File: src/rtl/mc_pkg.sv
// Shared encodings for the multicycle MIPS-subset control unit:
// states, opcodes, funct codes, ULA operations and mux select codes.
package mc_pkg;

  typedef enum logic [3:0] {
    S_FETCH   = 4'd0,
    S_DECODE  = 4'd1,
    S_MEMADR  = 4'd2,
    S_MEMRD   = 4'd3,
    S_MEMWB   = 4'd4,
    S_MEMWR   = 4'd5,
    S_EXEC_R  = 4'd6,
    S_ALUWB   = 4'd7,
    S_BRANCH  = 4'd8,
    S_ADDI_EX = 4'd9,
    S_ADDI_WB = 4'd10,
    S_JUMP    = 4'd11
  } state_t;

  localparam logic [5:0] OP_RTYPE = 6'b000000;
  localparam logic [5:0] OP_LW    = 6'b100011;
  localparam logic [5:0] OP_SW    = 6'b101011;
  localparam logic [5:0] OP_BEQ   = 6'b000100;
  localparam logic [5:0] OP_ADDI  = 6'b001000;
  localparam logic [5:0] OP_J     = 6'b000010;

  localparam logic [5:0] FN_ADD = 6'b100000;
  localparam logic [5:0] FN_SUB = 6'b100010;
  localparam logic [5:0] FN_AND = 6'b100100;
  localparam logic [5:0] FN_OR  = 6'b100101;
  localparam logic [5:0] FN_SLT = 6'b101010;

  localparam logic [2:0] ULA_ADD = 3'b010;
  localparam logic [2:0] ULA_SUB = 3'b110;
  localparam logic [2:0] ULA_AND = 3'b000;
  localparam logic [2:0] ULA_OR  = 3'b001;
  localparam logic [2:0] ULA_SLT = 3'b111;

  localparam logic [1:0] ALUOP_ADD   = 2'b00;
  localparam logic [1:0] ALUOP_SUB   = 2'b01;
  localparam logic [1:0] ALUOP_FUNCT = 2'b10;
  localparam logic [1:0] ALUOP_NONE  = 2'b11;

  localparam logic [1:0] SRCB_B    = 2'b00;
  localparam logic [1:0] SRCB_ONE  = 2'b01;
  localparam logic [1:0] SRCB_IMM  = 2'b10;

  localparam logic [1:0] PCSRC_RES = 2'b00;
  localparam logic [1:0] PCSRC_OUT = 2'b01;
  localparam logic [1:0] PCSRC_JMP = 2'b10;

endpackage

File: src/rtl/mc_control_fsm_if.sv
// Control bus between the instruction register/datapath (master) and the
// multicycle control unit (slave).
interface mc_control_fsm_if;
  logic       step;
  logic [5:0] OP;
  logic [5:0] Funct;
  logic       Zero;
  logic       PCEn;
  logic       IorD;
  logic       IRWrite;
  logic       MemWrite;
  logic       RegDst;
  logic       MemtoReg;
  logic       RegWrite;
  logic       ALUSrcA;
  logic [1:0] ALUSrcB;
  logic [1:0] PCSrc;
  logic [2:0] ULAControl;
  logic       illegal;
  logic [3:0] state;
  logic [7:0] instr_count;

  modport master (
    output step, OP, Funct, Zero,
    input  PCEn, IorD, IRWrite, MemWrite, RegDst, MemtoReg, RegWrite,
           ALUSrcA, ALUSrcB, PCSrc, ULAControl, illegal, state, instr_count
  );

  modport slave (
    input  step, OP, Funct, Zero,
    output PCEn, IorD, IRWrite, MemWrite, RegDst, MemtoReg, RegWrite,
           ALUSrcA, ALUSrcB, PCSrc, ULAControl, illegal, state, instr_count
  );
endinterface

File: src/rtl/alu_decoder.sv
// Maps ALUOp and the R-type Funct field to a ULA operation code and flags
// Funct values the ULA does not implement.
module alu_decoder
  import mc_pkg::*;
(
  input  logic [5:0] i_funct,
  input  logic [1:0] i_alu_op,
  output logic [2:0] o_ula_control,
  output logic       o_funct_illegal
);

  // ULA operation select
  always_comb begin
    o_ula_control   = ULA_ADD;
    o_funct_illegal = 1'b0;
    case (i_alu_op)
      ALUOP_ADD: o_ula_control = ULA_ADD;
      ALUOP_SUB: o_ula_control = ULA_SUB;
      ALUOP_FUNCT: begin
        case (i_funct)
          FN_ADD:  o_ula_control = ULA_ADD;
          FN_SUB:  o_ula_control = ULA_SUB;
          FN_AND:  o_ula_control = ULA_AND;
          FN_OR:   o_ula_control = ULA_OR;
          FN_SLT:  o_ula_control = ULA_SLT;
          default: begin
            o_ula_control   = ULA_ADD;
            o_funct_illegal = 1'b1;
          end
        endcase
      end
      // Idle states drive the all-zero code
      default: o_ula_control = 3'b000;
    endcase
  end

endmodule

File: src/rtl/mc_control_fsm.sv
// Multicycle Moore control FSM for the 8-bit MIPS-subset datapath.
// Optional retired-instruction counter enabled by `define MC_INSTR_COUNT_EN.
module mc_control_fsm
  import mc_pkg::*;
(
  input  logic               clk,
  input  logic               rst,
  mc_control_fsm_if.slave    bus
);

  state_t     r_state;
  state_t     w_next;
  logic       w_op_illegal;
  logic       w_pcwrite;
  logic       w_branch;
  logic       w_iord;
  logic       w_irwrite;
  logic       w_memwrite;
  logic       w_regdst;
  logic       w_memtoreg;
  logic       w_regwrite;
  logic       w_alusrca;
  logic [1:0] w_alusrcb;
  logic [1:0] w_pcsrc;
  logic [1:0] w_alu_op;
  logic [2:0] w_ula_control;
  logic       w_funct_illegal;
  logic       w_illegal;

  alu_decoder u_alu_decoder (
    .i_funct         (bus.Funct),
    .i_alu_op        (w_alu_op),
    .o_ula_control   (w_ula_control),
    .o_funct_illegal (w_funct_illegal)
  );

  // State register, advanced only on step-qualified edges
  always_ff @(posedge clk or negedge rst) begin
    if (!rst) begin
      r_state <= S_FETCH;
    end else if (bus.step) begin
      r_state <= w_next;
    end else begin
      r_state <= r_state;
    end
  end

  // Next-state logic
  always_comb begin
    w_next       = S_FETCH;
    w_op_illegal = 1'b0;
    case (r_state)
      S_FETCH:  w_next = S_DECODE;
      S_DECODE: begin
        case (bus.OP)
          OP_LW, OP_SW: w_next = S_MEMADR;
          OP_RTYPE:     w_next = S_EXEC_R;
          OP_BEQ:       w_next = S_BRANCH;
          OP_ADDI:      w_next = S_ADDI_EX;
          OP_J:         w_next = S_JUMP;
          default: begin
            w_next       = S_FETCH;
            w_op_illegal = 1'b1;
          end
        endcase
      end
      S_MEMADR:  w_next = (bus.OP == OP_LW) ? S_MEMRD : S_MEMWR;
      S_MEMRD:   w_next = S_MEMWB;
      S_EXEC_R:  w_next = S_ALUWB;
      S_ADDI_EX: w_next = S_ADDI_WB;
      default:   w_next = S_FETCH;
    endcase
  end

  // Per-state control decode
  always_comb begin
    w_pcwrite  = 1'b0;
    w_branch   = 1'b0;
    w_iord     = 1'b0;
    w_irwrite  = 1'b0;
    w_memwrite = 1'b0;
    w_regdst   = 1'b0;
    w_memtoreg = 1'b0;
    w_regwrite = 1'b0;
    w_alusrca  = 1'b0;
    w_alusrcb  = SRCB_B;
    w_pcsrc    = PCSRC_RES;
    w_alu_op   = ALUOP_NONE;
    case (r_state)
      S_FETCH: begin
        w_irwrite = 1'b1;
        w_pcwrite = 1'b1;
        w_alusrcb = SRCB_ONE;
        w_alu_op  = ALUOP_ADD;
      end
      S_DECODE: begin
        w_alusrcb = SRCB_IMM;
        w_alu_op  = ALUOP_ADD;
      end
      S_MEMADR, S_ADDI_EX: begin
        w_alusrca = 1'b1;
        w_alusrcb = SRCB_IMM;
        w_alu_op  = ALUOP_ADD;
      end
      S_MEMRD:  w_iord = 1'b1;
      S_MEMWR: begin
        w_iord     = 1'b1;
        w_memwrite = 1'b1;
      end
      S_MEMWB: begin
        w_regwrite = 1'b1;
        w_memtoreg = 1'b1;
      end
      S_EXEC_R: begin
        w_alusrca = 1'b1;
        w_alu_op  = ALUOP_FUNCT;
      end
      S_ALUWB: begin
        w_regdst   = 1'b1;
        w_regwrite = 1'b1;
      end
      S_ADDI_WB: w_regwrite = 1'b1;
      S_BRANCH: begin
        w_alusrca = 1'b1;
        w_branch  = 1'b1;
        w_alu_op  = ALUOP_SUB;
        w_pcsrc   = PCSRC_OUT;
      end
      S_JUMP: begin
        w_pcwrite = 1'b1;
        w_pcsrc   = PCSRC_JMP;
      end
      default: w_alu_op = ALUOP_NONE;
    endcase
  end

  assign w_illegal = ((r_state == S_DECODE) & w_op_illegal) |
                     ((r_state == S_EXEC_R) & w_funct_illegal);

  // Write-type strobes are gated by reset so nothing commits while it is held
  assign bus.PCEn       = rst & (w_pcwrite | (w_branch & bus.Zero));
  assign bus.IorD       = w_iord;
  assign bus.IRWrite    = rst & w_irwrite;
  assign bus.MemWrite   = rst & w_memwrite;
  assign bus.RegDst     = w_regdst;
  assign bus.MemtoReg   = w_memtoreg;
  assign bus.RegWrite   = rst & w_regwrite;
  assign bus.ALUSrcA    = w_alusrca;
  assign bus.ALUSrcB    = w_alusrcb;
  assign bus.PCSrc      = w_pcsrc;
  assign bus.ULAControl = w_ula_control;
  assign bus.illegal    = rst & w_illegal;
  assign bus.state      = r_state;

`ifdef MC_INSTR_COUNT_EN
  logic [7:0] r_instr_count;
  logic       w_retire;

  assign w_retire = bus.step & (w_next == S_FETCH) &
                    ((r_state == S_MEMWB)   | (r_state == S_MEMWR) |
                     (r_state == S_ALUWB)   | (r_state == S_ADDI_WB) |
                     (r_state == S_BRANCH)  | (r_state == S_JUMP));

  // Retired-instruction counter, wraps naturally at 8 bits
  always_ff @(posedge clk or negedge rst) begin
    if (!rst) begin
      r_instr_count <= 8'h00;
    end else if (w_retire) begin
      r_instr_count <= r_instr_count + 8'h01;
    end else begin
      r_instr_count <= r_instr_count;
    end
  end

  assign bus.instr_count = r_instr_count;
`else
  assign bus.instr_count = 8'h00;
`endif

endmodule
File: src/flat_wrapper.sv
// flat-port wrapper written by rule: the top's interface ports become plain ports
module mc_control_fsm_flat import mc_pkg::*;
  (clk, rst, bus_step, bus_OP, bus_Funct, bus_Zero, bus_PCEn, bus_IorD, bus_IRWrite, bus_MemWrite, bus_RegDst, bus_MemtoReg, bus_RegWrite, bus_ALUSrcA, bus_ALUSrcB, bus_PCSrc, bus_ULAControl, bus_illegal, bus_state, bus_instr_count);
  mc_control_fsm_if bus_i ();
  input  logic clk;
  input  logic rst;
  input wire logic [$bits(bus_i.step)-1:0] bus_step;
  input wire logic [$bits(bus_i.OP)-1:0] bus_OP;
  input wire logic [$bits(bus_i.Funct)-1:0] bus_Funct;
  input wire logic [$bits(bus_i.Zero)-1:0] bus_Zero;
  output wire logic [$bits(bus_i.PCEn)-1:0] bus_PCEn;
  output wire logic [$bits(bus_i.IorD)-1:0] bus_IorD;
  output wire logic [$bits(bus_i.IRWrite)-1:0] bus_IRWrite;
  output wire logic [$bits(bus_i.MemWrite)-1:0] bus_MemWrite;
  output wire logic [$bits(bus_i.RegDst)-1:0] bus_RegDst;
  output wire logic [$bits(bus_i.MemtoReg)-1:0] bus_MemtoReg;
  output wire logic [$bits(bus_i.RegWrite)-1:0] bus_RegWrite;
  output wire logic [$bits(bus_i.ALUSrcA)-1:0] bus_ALUSrcA;
  output wire logic [$bits(bus_i.ALUSrcB)-1:0] bus_ALUSrcB;
  output wire logic [$bits(bus_i.PCSrc)-1:0] bus_PCSrc;
  output wire logic [$bits(bus_i.ULAControl)-1:0] bus_ULAControl;
  output wire logic [$bits(bus_i.illegal)-1:0] bus_illegal;
  output wire logic [$bits(bus_i.state)-1:0] bus_state;
  output wire logic [$bits(bus_i.instr_count)-1:0] bus_instr_count;
  assign bus_i.step = bus_step;
  assign bus_i.OP = bus_OP;
  assign bus_i.Funct = bus_Funct;
  assign bus_i.Zero = bus_Zero;
  assign bus_PCEn = bus_i.PCEn;
  assign bus_IorD = bus_i.IorD;
  assign bus_IRWrite = bus_i.IRWrite;
  assign bus_MemWrite = bus_i.MemWrite;
  assign bus_RegDst = bus_i.RegDst;
  assign bus_MemtoReg = bus_i.MemtoReg;
  assign bus_RegWrite = bus_i.RegWrite;
  assign bus_ALUSrcA = bus_i.ALUSrcA;
  assign bus_ALUSrcB = bus_i.ALUSrcB;
  assign bus_PCSrc = bus_i.PCSrc;
  assign bus_ULAControl = bus_i.ULAControl;
  assign bus_illegal = bus_i.illegal;
  assign bus_state = bus_i.state;
  assign bus_instr_count = bus_i.instr_count;
  mc_control_fsm u_core (.clk(clk), .rst(rst), .bus(bus_i));
endmodule
File: config.mk
export PLATFORM = asap7
export DESIGN_NAME = mc_control_fsm_flat
export DESIGN_NICKNAME = d
export VERILOG_FILES = /design/src/rtl/mc_pkg.sv /design/src/rtl/mc_control_fsm_if.sv /design/src/rtl/alu_decoder.sv /design/src/rtl/mc_control_fsm.sv /design/src/flat_wrapper.sv
export SDC_FILE = /design/constraint.sdc
export NUM_CORES = 1
export LEC_CHECK = 0
export BUFFER_PORTS_ARGS = -buffer_cell BUFx2_ASAP7_75t_R
export CAP_MARGIN = 25
export CORE_MARGIN = 0.5
export CORE_UTILIZATION = 47
export CORNER = BC
export DETAILED_ROUTE_END_ITERATION = 8
export PLACE_DENSITY = 0.93
export SLEW_MARGIN = 25
export SYNTH_ARGS = -nofsm -noshare
export SYNTH_HDL_FRONTEND = slang
export SYNTH_SLANG_ARGS = --single-unit
File: constraint.sdc
# times in ps, capacitances in fF
create_clock -name clk -period 215 [get_ports clk]
set_input_delay 32.25 -clock clk [delete_from_list [all_inputs] [get_ports clk]]
set_output_delay 32.25 -clock clk [all_outputs]
set_load 0.5 [all_outputs]
==> impl_metrics.yaml <==
routing:
  antenna_left: 0
  routed_wl_um: 252
  via_per_inst: 6.40
  wl_per_cell_um: 1.44
  route.detailed.drc: 0
  vias: 1120
  first_pass_iters: 2
  drt_iter0_markers: 37
grt:
  grt_pass1_vias: 1052
  grt_usage_pct: 9.16
  grt_max_degree: 12
  grt.overflow.total: 0
  grt_pass1_wl_um: 422
pwr:
  powerDensity_nw_per_um2: 15800
  leakagePower_uw: 0.00846
  max-vdd-ir-drop_uv: 5060
  p_total_uw: 230
placement:
  place_worst_setup_slack_ps: 25.8
  numPortBuffers: 35
  hpwl_um: 197
  dp_cells: 167
  gp_congestion: 0.473
  placed_area_um2: 13.8
worst_setup_path:
  start_kind: "flop"
  critPathSlowestCell: "DFFASRHQNx1"
  crit_chain: "INVx4, OA211x2, AO32x1, AND2x2, BUFx2"
  r2r_cells: 5
  critPathMaxStageDelay_ps: 56
  worstPathArrival_ps: 178
  critPathRequiredTime_ps: 183
  critPathCaptureType: "output port"
  critPathMaxFanout: 11
  path_class: "reg -> out"
clocking:
  post_cts_resized: 0
  clk_path_buf_depth: 2
  cts_buffers: 3
  clock_tree.root_cell: "BUFx2"
  cts_tree: "done"
  clk_latency_ps: 26
  htree_levels: 1
  clk_pin_slew_ps: 8
  cts.sinks: 4
cells_and_area:
  drive_above_1_share_pct: 52.5
  syn_to_final_growth_pct: 33.1
  stdcell_area_um2: 14.5
  multi_input_area_um2: 7.28
  largest_reg_flops: 4
  fillers: 124
  regArea_um2: 1.52
  antenna_cells: 0
  layout.cells.non_filler: 175
  fin_nets: 159
sta:
  worst_pin_slew_ps: 44.8
  min_period_over_period_pct: 97.8
  setup_viol: 0
  fin_ws_ps: 4.81
  skew_ps: 1.11
  final-max-slew-violation-count: 0
  fmax_ghz: 4.76
  fin_crit_ps: 210
  hold_viol: 0
  finalSetupTns_ps: 0
  rsz0062_at_grt: "false"
  relSlewSlack_pct: 86.0
synthesis:
  yosys.area.top_type_share_pct: 13.9
  yosysMostFrequentCell: "BUFx2"
  yosys-top-cells-area: "DFFASRHQNx1, BUFx2, AND2x2"
  syn_area_um2: 10.9
  syn-mean-instance-area_um2: 0.111
  synth_simple_gate_area_share_pct: 35.2
  synth-compound-area-share_pct: 27.0
  synth_commonest_cells: "BUFx2, AND2x2, INVx1"
  ys_types: 36
  yosys_warnings: 1
  syn_inst: 98
  synthAdderAreaFrac_pct: 0
  synth_top_cell_by_area: "DFFASRHQNx1"
  synth-xor-area-share_pct: 4.41
  seq_area_frac_synth_pct: 13.9
  synth_comb_area_leader: "simple AND/OR/NAND/NOR gates"
  synth_flop_cell: "DFFASRHQNx1"
  synthArstFlopShare_pct: 100
  synth_seq_cells: 4
floorplanning:
  core_um2: 21.8
  io_pins: 44
  die_w_um: 5.82
  num_rows: 17
  dieArea_um2: 33.9
  die_h_um: 5.82
  start_util_pct: 50.1
hold_path:
  hold_class: "in -> async"
flow_run:
  maxCapViolations: 0
outcome:
  status: "finished clean"
[per-stage QoR]
stage / util, % / hold slack, ps
5_1_grt: 66.6 / 5.77
4_1_cts: 65.2 / 6.23
3_5_place_dp: 63.4 / 37.4
6_report: 66.6 / 5.39
3_3_place_gp: 63.4 / 37.5
2_1_floorplan: - / 15.3
[worst paths after layout]
path	from	to	slack, ps
hold reg to reg	u_core.bus.state[1]	u_core.bus.state[1]	70
setup / recovery	u_core.bus.state[2]	bus_RegWrite	5
setup reg to reg	u_core.bus.state[3]	u_core.bus.state[1]	52
hold / removal	rst	u_core.bus.state[0]	5
max in group asynchronous	rst	u_core.bus.state[1]	199
min in group clk	bus_step	u_core.bus.state[3]	17
[routing by layer]
layer | GRT usage [%] | routed length [um] | vias up
M4 | 2.50 | 28 | 23
M1 | - | - | 426
M7 | 0 | 0 | -
M5 | 3.48 | 12 | 0
M3 | 19.6 | 128 | 92
M2 | 18.8 | 83 | 579
M6 | 0 | 0 | 0
[final cells by class]
class,count,share of cell area [%]
timing repair buffer,44,23.4
inverter,11,4.21
clock buffer,3,1.50
multi-input combinational,67,50.1
tap,34,6.82
tie,12,3.61
sequential,4,10.4
[cell families after synthesis]
kind of cell | Yosys count
and+or+nand+nor | 40
DFF | 4
xor gates and xnor gates | 3
other | 2
buffers and inverters | 25
AOI/OAI and AO/OA | 24
[layout by cell type (no fill, tap or decap), types with 4 or more instances in the layout]
cell type | Yosys | routed
BUFx2 | 10 | 38
AND2x2 | 8 | 8
TIELOx1 | 1 | 8
BUFx3 | 0 | 8
INVx1 | 7 | 7
OR3x1 | 6 | 6
AND4x1 | 5 | 5
OR4x1 | 5 | 5
AO21x1 | 5 | 5
DFFASRHQNx1 | 4 | 4
TIEHIx1 | 1 | 4
[what timing repair did]
action	CTS	global route
setup buffers	2	3
hold buffers	0	0
setup endpoints to repair	3	7
[worst max-delay path: cells and delay by family (launching register included)]
family / cells / cell delay (ps)
AND/OR/NAND/NOR: 1 / 14
buffers and inverters: 2 / 28
flip-flops: 1 / 56
AO/OA/AOI/OAI: 2 / 53
[report_power, final]
part / switching, uW / internal [uW] / total [uW]
logic: 78.0 / 83.6 / 162
clock network: 12.0 / 18.4 / 30.4
registers: 8.18 / 30.1 / 38.3
No activity file was read; power rests on OpenSTA's default activity.
